### src/rtl/card_pkg.sv
// Shared card-rank and seven-segment definitions for the card-game datapath.
package card_pkg;

  typedef logic [3:0] rank_t;
  typedef logic [6:0] seg7_t;

  // Ranks with a letter glyph; 2..9 are their own numeric code.
  localparam rank_t RANK_ACE   = 4'd1;
  localparam rank_t RANK_TEN   = 4'd10;
  localparam rank_t RANK_JACK  = 4'd11;
  localparam rank_t RANK_QUEEN = 4'd12;
  localparam rank_t RANK_KING  = 4'd13;

  // Active-low patterns, bit order [6:0] = g f e d c b a.
  localparam seg7_t SEG_BLANK = 7'b1111111;
  localparam seg7_t SEG_A     = 7'b0001000;
  localparam seg7_t SEG_2     = 7'b0100100;
  localparam seg7_t SEG_3     = 7'b0110000;
  localparam seg7_t SEG_4     = 7'b0011001;
  localparam seg7_t SEG_5     = 7'b0010010;
  localparam seg7_t SEG_6     = 7'b0000010;
  localparam seg7_t SEG_7     = 7'b1111000;
  localparam seg7_t SEG_8     = 7'b0000000;
  localparam seg7_t SEG_9     = 7'b0010000;
  localparam seg7_t SEG_0     = 7'b1000000;
  localparam seg7_t SEG_J     = 7'b1100001;
  localparam seg7_t SEG_Q     = 7'b0011000;
  localparam seg7_t SEG_K     = 7'b0001001;

endpackage

### src/rtl/card_seg_decode.sv
// Combinational rank-to-segment decoder, shared by every HEX digit in the game top.
module card_seg_decode
  import card_pkg::*;
(
  input  rank_t rank,
  output seg7_t seg
);

  // Map each valid rank to its glyph; anything else (0, 14, 15, unknown) is blank.
  always_comb begin
    seg = SEG_BLANK;
    case (rank)
      RANK_ACE:   seg = SEG_A;
      4'd2:       seg = SEG_2;
      4'd3:       seg = SEG_3;
      4'd4:       seg = SEG_4;
      4'd5:       seg = SEG_5;
      4'd6:       seg = SEG_6;
      4'd7:       seg = SEG_7;
      4'd8:       seg = SEG_8;
      4'd9:       seg = SEG_9;
      RANK_TEN:   seg = SEG_0;
      RANK_JACK:  seg = SEG_J;
      RANK_QUEEN: seg = SEG_Q;
      RANK_KING:  seg = SEG_K;
      default:    seg = SEG_BLANK;
    endcase
  end

endmodule

### src/rtl/card_7seg.sv
// Registered card-rank display: decode SW and hold the pattern in an async-reset register.
module card_7seg
  import card_pkg::*;
(
  input  logic       clk,
  input  logic       reset,
  input  logic [3:0] SW,
  output logic [6:0] HEX0
);

  seg7_t seg_next;

  card_seg_decode u_decode (
    .rank (SW),
    .seg  (seg_next)
  );

  // Output register: reset blanks the digit immediately, otherwise load the decode each edge.
  always_ff @(posedge clk or posedge reset) begin
    if (reset) begin
      HEX0 <= SEG_BLANK;
    end else begin
      HEX0 <= seg_next;
    end
  end

endmodule

### config.mk
export PLATFORM = ihp-sg13g2
export DESIGN_NAME = card_7seg
export DESIGN_NICKNAME = d
export VERILOG_FILES = /design/src/rtl/card_pkg.sv /design/src/rtl/card_seg_decode.sv /design/src/rtl/card_7seg.sv
export SDC_FILE = /design/constraint.sdc
export NUM_CORES = 1
export LEC_CHECK = 0
export ABC_AREA = 1
export BUFFER_PORTS_ARGS = -buffer_cell sg13g2_buf_1
export CAP_MARGIN = 20
export CELL_PAD_IN_SITES_DETAIL_PLACEMENT = 0
export CELL_PAD_IN_SITES_GLOBAL_PLACEMENT = 1
export CORE_AREA = 18 18 81 84
export CTS_CLUSTER_DIAMETER = 60
export DETAILED_ROUTE_END_ITERATION = 10
export DIE_AREA = 0 0 99 102
export GPL_TIMING_DRIVEN = 1
export MAX_ROUTING_LAYER = Metal4
export PLACE_DENSITY_LB_ADDON = 0.3
export SLEW_MARGIN = 0
export SYNTH_ARGS = -nofsm -noshare
export SYNTH_HDL_FRONTEND = slang
export SYNTH_SLANG_ARGS = --single-unit
### constraint.sdc
create_clock -name clk -period 0.8 [get_ports clk]
set_input_delay 0.08 -clock clk [delete_from_list [all_inputs] [get_ports clk]]
set_output_delay 0.08 -clock clk [all_outputs]
set_load 0.02 [all_outputs]
==> flow_metrics.tcl <==
set metrics [dict create \
    required_ns 0.72 \
    min_period_over_period 0.681 \
    cts_setup_buffers 0 \
    ant_nets 0 \
    rsz0062_at_grt "false" \
    antenna_found_initial 0 \
    gp_congestion 0.615 \
    overflow 0 \
    dp_hpwl_um 911 \
    cts_hold_buf 0 \
    cts_tree "built" \
    grt_pass1_vias 315 \
    min_to "HEX0[6]$_DFF_PP1_" \
    die-area_sq_um 10100 \
    slew_headroom 0.928 \
    vias 288 \
    synth_common_cells "9 x inv_1, 7 x dfrbpq_1, 4 x nand2_1, 4 x nand2_2, 4 x nor2b_1" \
    post_cts_resized 0 \
    min_period_ns 0.545 \
    fmax_ghz 1.84 \
    final_nets 68 \
    finalSetupTns_ns 0 \
    ys_ff_latch 7 \
    netlist_area_sq_um 670 \
    yosysTopAreaCell "dfrbpq_1" \
    numPortBuffers 12 \
    status "finished clean" \
    wl_um 1060 \
    synth.area.top_cells "dfrbpq_1 51%, inv_1 7.3%, nand2_2 6.5%, nor2b_1 5.4%, nor2_2 4.9%" \
    grt_pass1_wl_um 1810 \
    maxSlewViolCount 0 \
    drv_fanout 0 \
    synth-compound-area-share 0.0678 \
    cts_num_sinks 7 \
    hp-start "SW[1]" \
    ir_drop_v 0.000876 \
    largest_reg_flops 7 \
    yosysTopAreaCellShare 0.512 \
    synth_comb_area_leader "simple AND/OR/NAND/NOR gates" \
    synthMuxAreaShare 0 \
    tightest_slew_ns 0.180 \
    wl_per_cell_um 17.4 \
    finalPower_mw 0.753 \
    p_per_area_nw_per_um2 954 \
    holdWs_ns 0.207 \
    finalSetupViolCount 0 \
    syn_to_final_growth_pct 17.9 \
    cp-end-kind "output port" \
    clock-root-buffer "buf_2" \
    post_synth.cell_area_avg_sq_um 14.9 \
    hold-path-cell-count 2 \
    drtIter0Drc 38 \
    crit_type "flop to output port" \
    ys_types 15 \
    layout-drive-gt1-share 0.197 \
    synth_ff_type "dfrbpq_1" \
    yosysMostFrequentCell "inv_1" \
    numCtsBuffers 3 \
    top_regs "HEX0 x7" \
    io_pins 13 \
    antenna_cells 0 \
    yosys_warnings 1 \
    vias_per_cell 4.72 \
    synthXorXnorAreaFrac 0.0217 \
    yosysSeqAreaShare 0.512 \
    drc 0 \
    rows 17 \
    largest_register "HEX0" \
    min_path_type "primary input to flop" \
    syn_inst 45 \
    nWellTaps 0 \
    core_sq_um 4010 \
    dieWidth_um 99 \
    grtUsageTotal 0.0243 \
    p_leak_nw 203 \
    syn-num-nets 51 \
    drv_cap 0 \
    path_max_fanout 1 \
    start_util 0.167 \
    synthSimpleGateAreaFrac 0.309 \
    htreeDepth 1 \
    die_h_um 102 \
    path_clk_slew_ns 0.04 \
    startpoint_type "flop" \
    worstPathArrival_ns 0.46 \
    grt_max_degree 8 \
    clk_path_buf_depth 2 \
    finalHoldViolCount 0 \
    first_pass_iters 2 \
]
## worst max-delay path, stage by stage, from the launching register on
cell and delay [ns]:
dfrbpq_1 0.17, inv_1 0.03, buf_1 0.11
## how the worst max path moves through the flow
stage | slack, ns | from | cells past startpoint | to
global route | 0.21 | HEX0[3]$_DFF_PP1_ | 2 | HEX0[3]
CTS | 0.24 | HEX0[6]$_DFF_PP1_ | 2 | HEX0[6]
global placement | 0.15 | SW[2] | 4 | HEX0[0]$_DFF_PP1_
finish | 0.26 | HEX0[6]$_DFF_PP1_ | 2 | HEX0[6]
floorplan | 0.39 | SW[2] | 4 | HEX0[1]$_DFF_PP1_
detailed placement | 0.16 | SW[0] | 4 | HEX0[1]$_DFF_PP1_
## metal layers
layer | up-vias | wire length (um) | GRT usage
Metal5 | - | 0 | -
Metal4 | 0 | 0 | 0
Metal3 | 0 | 566 | 0.0286
Metal2 | 115 | 495 | 0.0433
Metal1 | 173 | - | -
## cells by family after synthesis
family / Yosys count
and+or+nand+nor: 22
buffers and inverters: 10
DFF: 7
AOI/OAI and AO/OA: 5
xor gates and xnor gates: 1
## final cells by class
class / instances / area, sq um
Fill cell: 296 / 3220
Clock inverter: 1 / 5.44
Sequential cell: 7 / 343
Timing Repair Buffer: 12 / 87.1
Inverter: 10 / 59.9
Clock buffer: 3 / 27.2
Multi-Input combinational cell: 28 / 267
## per-stage QoR
stage / setup slack [ns] / instance area [sq um] / util / instances
after floorplan: 0.390 / 670 / - / 45
after global placement: 0.149 / 757 / 0.189 / 57
after detailed placement: 0.157 / 757 / 0.189 / 57
after CTS: 0.244 / 789 / 0.197 / 61
after global routing: 0.206 / 789 / 0.197 / 61
final: 0.255 / 789 / 0.197 / 61
## layout by cell type (no fill, tap or decap)
master / instances
a21oi_1: 3
and2_1: 1
buf_1: 12
buf_2: 3
dfrbpq_1: 7
inv_1: 10
inv_4: 1
nand2_1: 4
nand2_2: 4
nand3_1: 1
nor2_1: 3
nor2_2: 3
nor2b_1: 4
nor3_1: 1
nor3_2: 1
o21ai_1: 2
xnor2_1: 1
## report_power, final
group	switching, mW	internal (mW)	total (mW)
sequential	0.00403	0.491	0.495
clock	0.0782	0.0776	0.156
combinational	0.0657	0.0360	0.102
No activity file was read; power rests on OpenSTA's default activity.
